--- src/rtl/mips_multicycle_control.sv ---
// Multi-cycle control FSM for the mini-MIPS core: sequences fetch, decode,
// execute, memory and write-back and owns the unified memory handshake.
module mips_multicycle_control #(
  parameter logic [5:0] HALT_OP = 6'h3F
) (
  input  logic       clk,
  input  logic       rst,
  input  logic       run,
  input  logic [5:0] opcode,
  input  logic [5:0] funct,
  input  logic [1:0] instr_type,
  input  logic       branch_taken,
  input  logic       mem_ready,
  output logic       mem_req,
  output logic       mem_we,
  output logic       ir_write,
  output logic       pc_write,
  output logic [1:0] pc_src,
  output logic       alu_src_imm,
  output logic       reg_write,
  output logic [1:0] reg_dst,
  output logic [1:0] wb_sel,
  output logic       illegal,
  output logic       halted,
  output logic [2:0] state
);

  localparam logic [2:0] S_IDLE   = 3'd0;
  localparam logic [2:0] S_FETCH  = 3'd1;
  localparam logic [2:0] S_DECODE = 3'd2;
  localparam logic [2:0] S_EXEC   = 3'd3;
  localparam logic [2:0] S_MEM    = 3'd4;
  localparam logic [2:0] S_WB     = 3'd5;
  localparam logic [2:0] S_HALT   = 3'd6;

  localparam logic [2:0] C_R   = 3'd0;
  localparam logic [2:0] C_JR  = 3'd1;
  localparam logic [2:0] C_IMM = 3'd2;
  localparam logic [2:0] C_LW  = 3'd3;
  localparam logic [2:0] C_SW  = 3'd4;
  localparam logic [2:0] C_BR  = 3'd5;
  localparam logic [2:0] C_J   = 3'd6;
  localparam logic [2:0] C_JAL = 3'd7;

  logic [2:0] state_q, state_d;
  logic [2:0] cls_q, cls_d;

  // The instruction class is fully determined by opcode/funct; the decoder's
  // type field is accepted for interface compatibility but not needed here.
  logic unused_type;
  assign unused_type = ^instr_type;

  function automatic logic op_legal(input logic [5:0] op);
    case (op)
      6'h00, 6'h02, 6'h03, 6'h04, 6'h05, 6'h08, 6'h09, 6'h0A,
      6'h0C, 6'h0D, 6'h0E, 6'h0F, 6'h12, 6'h13, 6'h14, 6'h15,
      6'h16, 6'h17, 6'h23, 6'h2B: op_legal = 1'b1;
      default:                    op_legal = 1'b0;
    endcase
  endfunction

  function automatic logic [2:0] op_class(input logic [5:0] op, input logic [5:0] fn);
    case (op)
      6'h00:        op_class = (fn == 6'h08) ? C_JR : C_R;
      6'h02:        op_class = C_J;
      6'h03:        op_class = C_JAL;
      6'h04, 6'h05: op_class = C_BR;
      6'h23:        op_class = C_LW;
      6'h2B:        op_class = C_SW;
      default:      op_class = C_IMM;
    endcase
  endfunction

  always_comb begin
    state_d     = state_q;
    cls_d       = cls_q;
    mem_req     = 1'b0;
    mem_we      = 1'b0;
    ir_write    = 1'b0;
    pc_write    = 1'b0;
    pc_src      = 2'd0;
    alu_src_imm = 1'b0;
    reg_write   = 1'b0;
    reg_dst     = 2'd0;
    wb_sel      = 2'd0;
    illegal     = 1'b0;
    halted      = 1'b0;
    case (state_q)
      S_IDLE: if (run) state_d = S_FETCH;
      S_FETCH: begin
        mem_req = 1'b1;
        if (mem_ready) begin
          ir_write = 1'b1;
          pc_write = 1'b1;
          state_d  = S_DECODE;
        end
      end
      S_DECODE: begin
        cls_d = op_class(opcode, funct);
        if (opcode == HALT_OP) begin
          state_d = S_HALT;
        end else if (!op_legal(opcode)) begin
          illegal = 1'b1;
          state_d = S_FETCH;
        end else begin
          state_d = S_EXEC;
        end
      end
      S_EXEC: begin
        case (cls_q)
          C_R:   state_d = S_WB;
          C_IMM: begin alu_src_imm = 1'b1; state_d = S_WB;  end
          C_LW,
          C_SW:  begin alu_src_imm = 1'b1; state_d = S_MEM; end
          C_JR:  begin pc_write = 1'b1; pc_src = 2'd3; state_d = S_FETCH; end
          C_BR:  begin pc_write = branch_taken; pc_src = 2'd1; state_d = S_FETCH; end
          C_J:   begin pc_write = 1'b1; pc_src = 2'd2; state_d = S_FETCH; end
          default: begin
            pc_write  = 1'b1;
            pc_src    = 2'd2;
            reg_write = 1'b1;
            reg_dst   = 2'd2;
            wb_sel    = 2'd2;
            state_d   = S_FETCH;
          end
        endcase
      end
      S_MEM: begin
        mem_req = 1'b1;
        mem_we  = (cls_q == C_SW);
        if (mem_ready) state_d = (cls_q == C_SW) ? S_FETCH : S_WB;
      end
      S_WB: begin
        reg_write = 1'b1;
        reg_dst   = (cls_q == C_R) ? 2'd1 : 2'd0;
        wb_sel    = (cls_q == C_LW) ? 2'd1 : 2'd0;
        state_d   = S_FETCH;
      end
      S_HALT: halted = 1'b1;
      default: state_d = S_IDLE;
    endcase
  end

  assign state = state_q;

  always_ff @(posedge clk) begin
    if (rst) begin
      state_q <= S_IDLE;
      cls_q   <= C_R;
    end else begin
      state_q <= state_d;
      cls_q   <= cls_d;
    end
  end

endmodule

--- config.mk ---
export PLATFORM = ihp-sg13g2
export DESIGN_NAME = mips_multicycle_control
export DESIGN_NICKNAME = d
export VERILOG_FILES = /design/src/rtl/mips_multicycle_control.sv
export SDC_FILE = /design/constraint.sdc
export NUM_CORES = 1
export LEC_CHECK = 0
export CORE_AREA = 24 24 87 90
export DETAILED_ROUTE_END_ITERATION = 16
export DIE_AREA = 0 0 111 114
export DONT_BUFFER_PORTS = 1
export SLEW_MARGIN = 20
export SYNTH_ARGS = -nofsm -noshare
export SYNTH_HDL_FRONTEND = slang
export SYNTH_SLANG_ARGS = --single-unit
--- constraint.sdc ---
create_clock -name clk -period 0.94 [get_ports clk]
set_input_delay 0.094 -clock clk [delete_from_list [all_inputs] [get_ports clk]]
set_output_delay 0.094 -clock clk [all_outputs]
set_load 0.005 [all_outputs]
* Word level (Yosys, flattened, before mapping)
Memories as Yosys holds them, arrays and structs flattened.
Index checks and enable logic that the tools add are counted.
** Word-level totals
- Bits in read-only memories :: 64
- Register bits after elaboration :: 6
- Memories :: 1
- Bits in latches :: 0
- Logic and storage cells :: 71
- Bits in writable memories :: 0
** Memory list
- (no name shown) :: words 64, bits a word 1, read ports 1, clocked after Yosys merged registers in 0, wr ports 0, line 54 : case (op)
** Operators by class
- Add/sub/neg operators :: 0
- Equality and inequality tests :: 23
- Bitwise gates (word level) :: 1
- Shift-type cells :: 0
- Reductions and logical operators :: 11
- Div/mod/pow operators :: 0
- Magnitude comparators :: 0
- Multiplexer cells :: 33
- Multiply operators :: 0
** Operators by type and width (count)
- $pmux W3 S7 :: 1
- $eq A3 B3 Y1 const B :: 6
- $eq A6 B6 Y1 const B :: 3
- $pmux W3 S6 :: 1
- $mux W1 :: 16
- $mux W3 :: 5
- $eq A3 B2 Y1 const B :: 4
- $eq A6 B2 Y1 const B :: 2
- $eq A6 B3 Y1 const B :: 2
- $pmux W2 S2 :: 2
- $reduce_or A2 Y1 :: 4
- $reduce_or A7 Y1 :: 1
- $eq A3 B1 Y1 const B :: 2
- $eq A6 B4 Y1 const B :: 1
- $logic_not A3 Y1 :: 2
- $logic_not A6 Y1 :: 1
- $mux W2 :: 3
- $ne A2 B2 Y1 const B :: 3
- $pmux W1 S2 :: 3
- $pmux W2 S3 :: 1
- $pmux W3 S2 :: 1
- $reduce_and A4 Y1 :: 1
- $reduce_or A4 Y1 :: 1
- $reduce_or A3 Y1 :: 1
- $not A1 Y1 :: 1

* Depth between registers and ports, before layout
Gate-level depths: netlist of the first run.
- Word-level depth :: 6
- Gate-level depth with buffers :: 6

* Worst setup path before layout of the first run
Ideal clock, no wire load.
- Kind :: register -> register
- From :: register state_q[1], in the netlist state[1]
- To :: register cls_q[0]
- Setup time :: 0.127 ns
- Arrival time :: 0.685 ns
- Cell stages (with the launch flop) :: 6
- Buffers on the path :: 1
- Clock period less this slack :: 0.812 ns
- Slack :: 0.128 ns
- Cells stage by stage :: dfrbpq_1 > buf_8 > nand2b_2 > or2_1 > or4_1 > o21ai_1
** Between the ends
- Cells in the longest elaborated chain, start to end :: 1
** Ends and longest elaborated chain
- start, declared :: line 45 : logic [2:0] state_q, state_d;
- start signal, assigned :: line 151 : state_q <= state_d;
- $eq A3 B2 Y1 :: line 88 : case (state_q)
- end signal, assigned :: line 152 : cls_q <= cls_d;
- end, declared :: line 46 : logic [2:0] cls_q, cls_d;
No other way between the ends.
A chain may end at the register's enable or synchronous reset.

* Worst setup path after layout of the first run
- From :: register state_q[0], in the netlist state[0]
- To :: output pc_src[0]
** Between the ends
- Cells in the longest elaborated chain, start to end :: 2
** Ends and longest elaborated chain
- $eq A3 B2 Y1 :: line 88
- $mux W2 :: line 88
- end, declared :: line 18 : output logic [1:0] pc_src,
No other way between the ends.

==> flow_metrics.tcl, run 1 <==
set metrics [dict create \
    relSlewSlack_pct 94.1 \
    max_freq_mhz 1120 \
    r2r_end "state[0]" \
    io_pins 36 \
    grt_usage_pct 3.99 \
    syn_avg_cell_area_um2 12.1 \
    finalCriticalPeriod_ps 892 \
    hold_violations 0 \
    final_cells 134 \
    worstPathArrival_ps 800 \
    worst_slew_pin_slew_ps 147 \
    pre_cts_slack_ps 65.0 \
    p_leak_nw 144 \
    drt-wirelength-per-cell_um 26.2 \
    cpPeakStageDelay_ps 220 \
    hp-class "in -> reg" \
    synth_compound_area_share_pct 21.8 \
    antenna_cells 0 \
    setup_viol 0 \
    via_per_inst 6.22 \
    metal3_length_um 1610 \
    drc_errors 0 \
    synthMuxAreaShare_pct 2.69 \
    num-fill-cells 267 \
    r2r_cells 5 \
    fanout_violations 0 \
    hold_depth 2 \
    die_h_um 114 \
    worstPathCellList "nor2b_2, nand2_2, buf_1, nor2_1" \
    fin_nets 155 \
    routed-wl-metal4_um 118 \
    start_util_pct 35.5 \
    crit_fanout 6 \
    worst_slack_ps 48.2 \
    highest_layer "Metal4" \
    dp.cells 124 \
    antenna_found_initial 0 \
    total_power_w 0.000664 \
    numCtsBuffers 3 \
    path_class "reg -> out" \
    seqCellArea_um2 305 \
    cts_tree "built" \
    cpMaxStageDelayCell "dfrbpq_2" \
    drt-total-wl_um 3520 \
    rsz0062_at_grt "true" \
    ys_warn_count 1 \
    ys_seq_area_share_pct 21.8 \
    ir_worst_vdd_uv 2280 \
    ys_seq_elements 6 \
    clk_pin_slew_ps 40 \
    drive_gt1_share_pct 22.4 \
    cts_max_path_buffers 2 \
    worstPathRequired_ps 850 \
    drv_cap 0 \
    fp-row-count 16 \
    dp_hpwl_um 2740 \
    die_w_um 111 \
    grt_pass1_wl_um 5490 \
    cts.sinks 6 \
    startpoint "state[0]" \
    synth_cell_types 33 \
    gp_congestion 0.546 \
    finClkSkew_ps 4.00 \
    overflow 0 \
    synth_flop_cell "dfrbpq_1" \
    status "completed" \
    multi_input_area_um2 943 \
    core_um2 3800 \
    whs_endpoint "cls_q[0]" \
    p_per_area_nw_per_um2 435 \
    cp-end-kind "primary output" \
    synthCells 112 \
    r2r-start "state[0]" \
    vias 833 \
    synth_top_area_share_pct 21.8 \
    start_kind "flop" \
    syn_to_final_growth_pct 13.0 \
    finalCoreUtilization_pct 40.1 \
    grt_start_max_net_pins 10 \
    synth_comb_area_leader "simple AND/OR/NAND/NOR gates" \
    yosys.area.top_type "dfrbpq_1" \
    grt_pass1_vias 824 \
    route.layer.metal2.wl_um 1790 \
    period_share_pct 94.9 \
    synth_xor_area_share_pct 0 \
    taps 0 \
    r2r_slack_ps 50 \
    cp_top_family "simple AND/OR/NAND/NOR gates" \
    drv_slew 0 \
    drtIter0Drc 120 \
    htreeDepth 1 \
    drt_pass1_iterations 4 \
    syn-cell-area_um2 1350 \
    cts_root_buffer "buf_2" \
    synthSimpleGateAreaFrac_pct 42.3 \
    hp-start "rst" \
    detail-route-antenna-nets 0 \
    numPortBuffers 0 \
    clkLatencyLatePin_ps 150 \
    synth.area.top_cells "dfrbpq_1 22%, nor2_1 8.6%, nand2b_1 7.4%" \
    critical_path.n_buffers_inverters 1 \
    fp.dieArea_um2 12700 \
]
## state kept, by name, summed over array words and instances, names as in the netlist
name and cells:
cls_q 3, state 3
## layout make-up
| cell class | count | area share (%) |
|---|---|---|
| clock buffer | 3 | 1.78 |
| inverter | 4 | 1.55 |
| sequential | 6 | 20.0 |
| timing repair buffer | 22 | 12.0 |
| tie | 6 | 2.85 |
| multi-input combinational | 93 | 61.8 |
## cells by family after synthesis
logic type / count (synthesis)
buffers and inverters: 12
AOI/OAI and AO/OA: 29
muxes: 2
DFF: 6
other: 1
and+or+nand+nor: 62
## placed cells by master (no fill, tap or decap), drive strengths merged
cell type and n:
nand2b 12, a22oi 5, nand4 1, inv 4, nor2b 4, nand3 1
nor4 3, and3 2, nor3 4, o21ai 10, or3 1, and4 1
mux2 2, and2 3, dfrbpq 6, a21o 3, a221oi 1, nand2 8
or2 3, nand3b 1, or4 2, a21oi 10, buf 24, tiehi 6
nor2 16, dlygate4sd3 1
## routing by layer
| layer | global-route usage (%) | up-vias |
|---|---|---|
| Metal5 | 0 | - |
| Metal4 | 0 | 0 |
| Metal3 | 6.22 | 28 |
| Metal2 | 10.3 | 374 |
| Metal1 | - | 431 |
## Yosys cell counts (4+ instances only)
cell type / number
nor2_1: 16
nor3_1: 4
inv_1: 4
nand2b_1: 11
o21ai_1: 10
nand2_1: 7
a21oi_1: 9
dfrbpq_1: 6
a22oi_1: 5
## power breakdown
group | switching [W] | internal (W) | total (W)
clock network | 0.0000609 | 0.0000628 | 0.000124
logic | 0.0000803 | 0.0000793 | 0.000160
registers | 0.0000149 | 0.000366 | 0.000381
## per-stage QoR
| stage | TNS (ps) | area [um2] | hold slack (ps) |
|---|---|---|---|
| floorplan | 0 | 1390 | 144 |
| global placement | 0 | 1380 | 151 |
| detailed placement | 0 | 1380 | 154 |
| CTS | -22.1 | 1430 | 73.9 |
| global route | -117 | 1530 | 69.3 |
| finish | 0 | 1530 | 79.1 |
## worst max path at each step
stage | endpoint | cells after the start
after floorplan | cls_q[0] | 5
after global placement | cls_q[0] | 4
after detailed placement | mem_we | 4
after CTS | pc_write | 4
after global routing | mem_we | 4
final | pc_src[0] | 4
## timing repair
item | CTS | global route
gates resized for setup | 5 | 12
hold endpoints to repair | 3 | 0
setup buffers | 0 | 6
pin swaps | 0 | 1
endpoints found under the setup margin | 10 | 13
hold buffers | 1 | 0
(Power assumes the default switching activity.)
==> run 2, diff against run 1 <==
--- a/config.mk
+++ b/config.mk
@@ -5,6 +5,7 @@
 export SDC_FILE = /design/constraint.sdc
 export NUM_CORES = 1
 export LEC_CHECK = 0
+export ABC_AREA = 1
 export CORE_AREA = 24 24 87 90
 export DETAILED_ROUTE_END_ITERATION = 16
 export DIE_AREA = 0 0 111 114
==> run 2 against run 1 <==
Net effect:
- clock skew about the same
- sequential power increased by 30%
- die area unchanged
- utilization grew 2.4 points
- via count grew 3.2%
- critical path type is now reg -> reg
- largest power group is now combinational logic
- highest routed layer unchanged
==> flow_metrics.tcl, run 2 <==
set metrics [dict create \
    drv_slew 0 \
    hp-start "rst" \
    antenna_found_initial 0 \
    r2r_cells 8 \
    synth_common_cells "18 x nand2_1, 14 x nor2_1, 12 x inv_1" \
    die_w_um 111 \
    crit_fanout 5 \
    fp-row-count 16 \
    finClkSkew_ps 4.31 \
    core_um2 3800 \
    drc_errors 0 \
    r2r_slack_ps 10 \
    drtIter0Drc 71 \
    die_h_um 114 \
    syn_to_final_growth_pct 30.6 \
    ys_seq_area_share_pct 23.7 \
    start_kind "flop" \
    detail-route-antenna-nets 0 \
    whs_endpoint "cls_q[1]" \
    worst_slack_ps 11.4 \
    path_class "reg -> reg" \
    cp-end-kind "flop" \
    ys_warn_count 1 \
    drt-total-wl_um 3430 \
    p_leak_nw 142 \
    pre_cts_slack_ps 28.4 \
    numPortBuffers 0 \
    cts_max_path_buffers 2 \
    grt_pass1_vias 830 \
    syn_avg_cell_area_um2 10.7 \
    overflow 0 \
    fp.dieArea_um2 12700 \
    status "completed" \
    r2r_end "state[0]" \
    total_power_w 0.00116 \
    rsz0062_at_grt "true" \
    vias 860 \
    grt_start_max_net_pins 7 \
    via_per_inst 5.66 \
    grt_usage_pct 3.52 \
    htreeDepth 1 \
    fin_nets 173 \
    hold_depth 3 \
    cts_root_buffer "buf_2" \
    setup_viol 0 \
    syn-cell-area_um2 1240 \
    ir_worst_vdd_uv 8080 \
    taps 0 \
    antenna_cells 0 \
    hp-class "in -> reg" \
    numCtsBuffers 3 \
    drt_pass1_iterations 4 \
    finalCriticalPeriod_ps 929 \
    cts.sinks 6 \
    synth.area.top_cells "dfrbpq_1 24%, nand2_1 11%, nor2_1 8.2%" \
    period_share_pct 98.8 \
    p_per_area_nw_per_um2 716 \
    combinationalPowerShare_pct 47.1 \
    power.switching_w 0.000418 \
    cts_tree "built" \
    max_freq_mhz 1080 \
    dp_hpwl_um 2690 \
    holdWs_ps 109 \
    synthCells 116 \
    yosys.area.top_type "dfrbpq_1" \
    hold_violations 0 \
    p_clk_share_pct 10.2 \
    synth_cell_types 21 \
    clkLatencyLatePin_ps 140 \
    drt-wirelength-per-cell_um 22.6 \
    synth_most_common_cell "nand2_1" \
    worst_slew_pin_slew_ps 153 \
    fanout_violations 0 \
    gp_congestion 0.538 \
    worstPathArrival_ps 950 \
    p_seq_share_pct 42.7 \
    relSlewSlack_pct 93.9 \
    drive_gt1_share_pct 28.3 \
    start_util_pct 32.6 \
    final_cell_mix "20 x buf_1, 17 x nand2_1, 11 x inv_1, 11 x nor2_2" \
    io_pins 36 \
    ys_seq_elements 6 \
    clk_pin_slew_ps 40 \
    power.internal_w 0.000740 \
    drv_cap 0 \
    worstPathRequired_ps 970 \
    synth_flop_cell "dfrbpq_1" \
    synth_top_area_share_pct 23.7 \
    switching_share_pct 36.1 \
    layout_commonest_cell "buf_1" \
    setup-tns-final_ps 0 \
    r2r-start "state[2]" \
    grt_pass1_wl_um 4870 \
]
## run 2: cell types whose count changed in the layout (fill, tap and decap cells not counted), sizes merged, moves of 4 or more
cell / previous run / this run
nand3: 1 / 10
nand2b: 12 / 1
a22oi: 5 / 0
inv: 4 / 17
nor2: 16 / 20
nand2: 8 / 25
buf: 24 / 30
## run 2: logic make-up (layout without fill, tap and decap cells)
group,count (synthesis),in the layout,share of synthesized area [%]
other,1,6,0.586
flip-flops,6,6,23.7
AND/OR/NAND/NOR,70,70,50.5
buffers and inverters,18,49,9.37
AO/OA/AOI/OAI,21,21,15.8
## run 2: how the worst max path moves through the flow
stage | start | endpoint | slack, ps | depth (start not counted)
4_1_cts | state[2] | pc_write | 9 | 7
3_3_place_gp | state[2] | state[1] | 50 | 9
6_report | state[2] | state[0] | 10 | 8
3_5_place_dp | state[1] | state[0] | 30 | 6
5_1_grt | state[2] | state[0] | -80 | 8
2_1_floorplan | state[2] | state[1] | 90 | 9
## run 2: power groups by stage
stage	clock network (W)	registers (W)	logic (W)
floorplan	0	0.000491	0.000268
global placement	0	0.000486	0.000394
detailed placement	0	0.000489	0.000404
CTS	0.000121	0.000492	0.000429
global route	0.000139	0.000501	0.000610
finish	0.000118	0.000495	0.000545
## run 2: final cells by class
| class | instances | area [um2] |
|---|---|---|
| Clock buffer | 3 | 27.2 |
| Fill cell | 255 | 2180 |
| Inverter | 17 | 114 |
| Multi-Input combinational cell | 91 | 867 |
| Sequential cell | 6 | 299 |
| Tie cell | 6 | 43.5 |
| Timing Repair Buffer | 29 | 267 |
## run 2: metrics by stage
| step | utilization [%] | instances | instance area, um2 |
|---|---|---|---|
| after floorplan | - | 121 | 1280 |
| after global placement | 36.0 | 134 | 1370 |
| after detailed placement | 36.0 | 134 | 1370 |
| after CTS | 38.2 | 140 | 1450 |
| after global routing | 42.6 | 152 | 1620 |
| final | 42.6 | 152 | 1620 |
## run 2: what timing repair did
| action | in CTS | in global routing |
|---|---|---|
| setup buffers | 2 | 12 |
| setup endpoints to repair | 8 | 14 |
| pin swaps | 2 | 6 |
| hold endpoints to repair | 1 | 1 |
| hold buffers | 1 | 1 |
| gates resized for setup | 5 | 15 |
| cloned | 0 | 0 |
## run 2: routing by layer
metal	share of wire (%)	vias up	track usage (%)	wire (um)
Metal4	3.4	0	0.0771	118
Metal5	0	-	0	0
Metal1	-	451	-	-
Metal3	47	29	5.63	1620
Metal2	49	380	8.79	1690
## run 2: critical path: stages, from the launching register on
cell      delay (ps)
dfrbpq_2         210
buf_1             80
nor2_2            50
nand3_1          160
buf_2            120
nand2_2           40
nor2_2            30
nand2_1           50
a21oi_1           60
==> run 3, diff against run 2 <==
--- a/config.mk
+++ b/config.mk
@@ -10,6 +10,7 @@
 export DETAILED_ROUTE_END_ITERATION = 16
 export DIE_AREA = 0 0 111 114
 export DONT_BUFFER_PORTS = 1
+export SETUP_SLACK_MARGIN = 0.1
 export SLEW_MARGIN = 20
 export SYNTH_ARGS = -nofsm -noshare
 export SYNTH_HDL_FRONTEND = slang
==> run 3 against run 2 <==
Net effect:
- the flow now finishes with violations (setup timing)
- clock power increased by 16%
- utilization increased by 1.9 points
- wire length decreased by 0.55%
- hold slack improved by 2.7 ps
- clock skew decreased by 2.0 ps
- final cell count increased by 6.6%
- sequential power increased by 1%
- non-clock buffer count increased by 9
- design area increased by 4.4%
- count of clock-buffer cells in the layout increased by 1
- total power increased by 2.1%
- largest power group unchanged
- maximum frequency decreased by 3.3%
==> flow_metrics.tcl, run 3 (synthesis gave the netlist of run 2 again) <==
set metrics [dict create \
    status "finished with violations" \
    violations "setup timing" \
    core_um2 3800 \
    max_freq_mhz 1040 \
    syn_to_final_growth_pct 36.3 \
    p_leak_nw 139 \
    cpMaxStageDelayCell "dfrbpq_2" \
    metal4_usage_pct 0 \
    dp_hpwl_um 2620 \
    cp_top_family "simple AND/OR/NAND/NOR gates" \
    io_pins 36 \
    use_metal2_pct 9.33 \
    period_share_pct 102 \
    multi_input_area_um2 885 \
    metal3_length_um 1670 \
    htreeDepth 1 \
    hp-class "in -> reg" \
    cts_root_buffer "buf_2" \
    numCtsBuffers 3 \
    final_cell_mix "30 x buf_1, 15 x nand2_1, 11 x inv_1, 11 x nor2_2" \
    drt-wirelength-per-cell_um 21.1 \
    drt-total-wl_um 3410 \
    worstPathArrival_ps 990 \
    clk_pin_slew_ps 40 \
    grt_pass1_vias 867 \
    via_per_inst 5.46 \
    drc_errors 0 \
    routed-wl-metal4_um 64 \
    fp-row-count 16 \
    clkLatencyLatePin_ps 150 \
    drt_pass1_iterations 4 \
    num-fill-cells 250 \
    drtIter0Drc 67 \
    drv_slew 0 \
    p_per_area_nw_per_um2 700 \
    worstPathRequired_ps 970 \
    cp-end-kind "flop" \
    worstPathCellList "inv_4, buf_2, nand2_2, nor2_2, inv_2, nand2_2, nand2_2, nand3b_1, nor2_1, a21oi_2" \
    start_kind "flop" \
    placed_area_um2 1340 \
    antenna_found_initial 0 \
    fin_nets 182 \
    use_metal3_pct 5.66 \
    vias 884 \
    numPortBuffers 0 \
    pre_cts_slack_ps 12.8 \
    gp_congestion 0.534 \
    fanout_violations 0 \
    finalCriticalPeriod_ps 960 \
    cts_max_path_buffers 2 \
    grt_start_max_net_pins 8 \
    start_util_pct 32.6 \
    finClkSkew_ps 2.32 \
    detail-route-antenna-nets 0 \
    layout_commonest_cell "buf_1" \
    fp.dieArea_um2 12700 \
    total_power_w 0.00118 \
    cpPeakStageDelay_ps 220 \
    fin_area_um2 1690 \
    route.layer.metal2.wl_um 1680 \
    overflow 0 \
    grt_busiest_layer "Metal2" \
    worst_slack_ps -20.0 \
    setup_viol 3 \
    worst_slew_pin_slew_ps 186 \
    cts_tree "built" \
    taps 0 \
    relSlewSlack_pct 92.6 \
    rsz0062_at_grt "true" \
    ir_worst_vdd_uv 8910 \
    die_h_um 114 \
    drv_cap 0 \
    drive_gt1_share_pct 30.9 \
    grt_usage_pct 3.62 \
    crit_fanout 4 \
    critical_path.most_common_cell "nand2_2" \
    seqCellArea_um2 303 \
    path_class "reg -> reg" \
    hold_violations 0 \
    die_w_um 111 \
    grt_pass1_wl_um 5210 \
    cts.sinks 6 \
    antenna_cells 0 \
    critical_path.n_buffers_inverters 3 \
]
-- run 3: cell types whose count changed in the layout (fill, tap and decap cells not counted), moves of 2 or more --
| cell | delta |
|---|---|
| dfrbpq_2 | +2 |
| a21oi_1 | -2 |
| nand2_2 | +2 |
| buf_2 | +3 |
| a21oi_2 | +2 |
| nand2_1 | -2 |
| dfrbpq_1 | -2 |
| buf_1 | +10 |
-- run 3: timing repair --
item                       4_1_cts  5_1_grt
pin swaps                        9       11
gates resized for setup         13       12
hold endpoints to repair         2        0
hold buffers                     1        0
setup endpoints to repair       18       20
setup buffers                   11       16
-- run 3: final cells by class --
cell class | count | share of cell area (%)
clock buffer | 4 | 2.04
timing repair buffer | 38 | 18.0
multi-input combinational | 91 | 52.4
tie | 6 | 2.58
sequential | 6 | 17.9
inverter | 17 | 6.98
-- run 3: final timing paths --
| check | start | end | slack (ps) | cells after the start |
|---|---|---|---|---|
| min | rst | cls_q[0] | 110 | 3 |
| max reg2reg | state[2] | state[1] | -20 | 10 |
| min reg2reg | state[2] | state[2] | 330 | 2 |
| max | state[2] | state[1] | -20 | 10 |
-- run 3: per-layer routing --
layer   share of wire, %  vias to the layer above
Metal5                 0                        -
Metal4               1.9                        0
Metal3                49                       16
Metal2                49                      397
Metal1                 -                      471
-- run 3: through the flow --
| step | cells | setup TNS [ps] | utilization, % | hold WS [ps] |
|---|---|---|---|---|
| floorplan | 121 | 0 | - | 147 |
| global placement | 130 | 0 | 35.3 | 150 |
| detailed placement | 130 | 0 | 35.3 | 149 |
| CTS | 146 | 0 | 40.4 | 114 |
| global route | 162 | -667 | 44.4 | 122 |
| finish | 162 | -36.7 | 44.4 | 112 |
-- run 3: power by group --
group	internal, W	switching (W)
Sequential	0.000444	0.0000560
Clock	0.0000747	0.0000618
Combinational	0.000234	0.000311
-- run 3: worst reg2reg max path, stage by stage, from the launching register on --
cell      delay [ps]
dfrbpq_2         220
inv_4             40
buf_2             80
nand2_2           40
nor2_2            40
inv_2             40
nand2_2           50
nand2_2           50
nand3b_1         130
nor2_1           100
a21oi_2           60
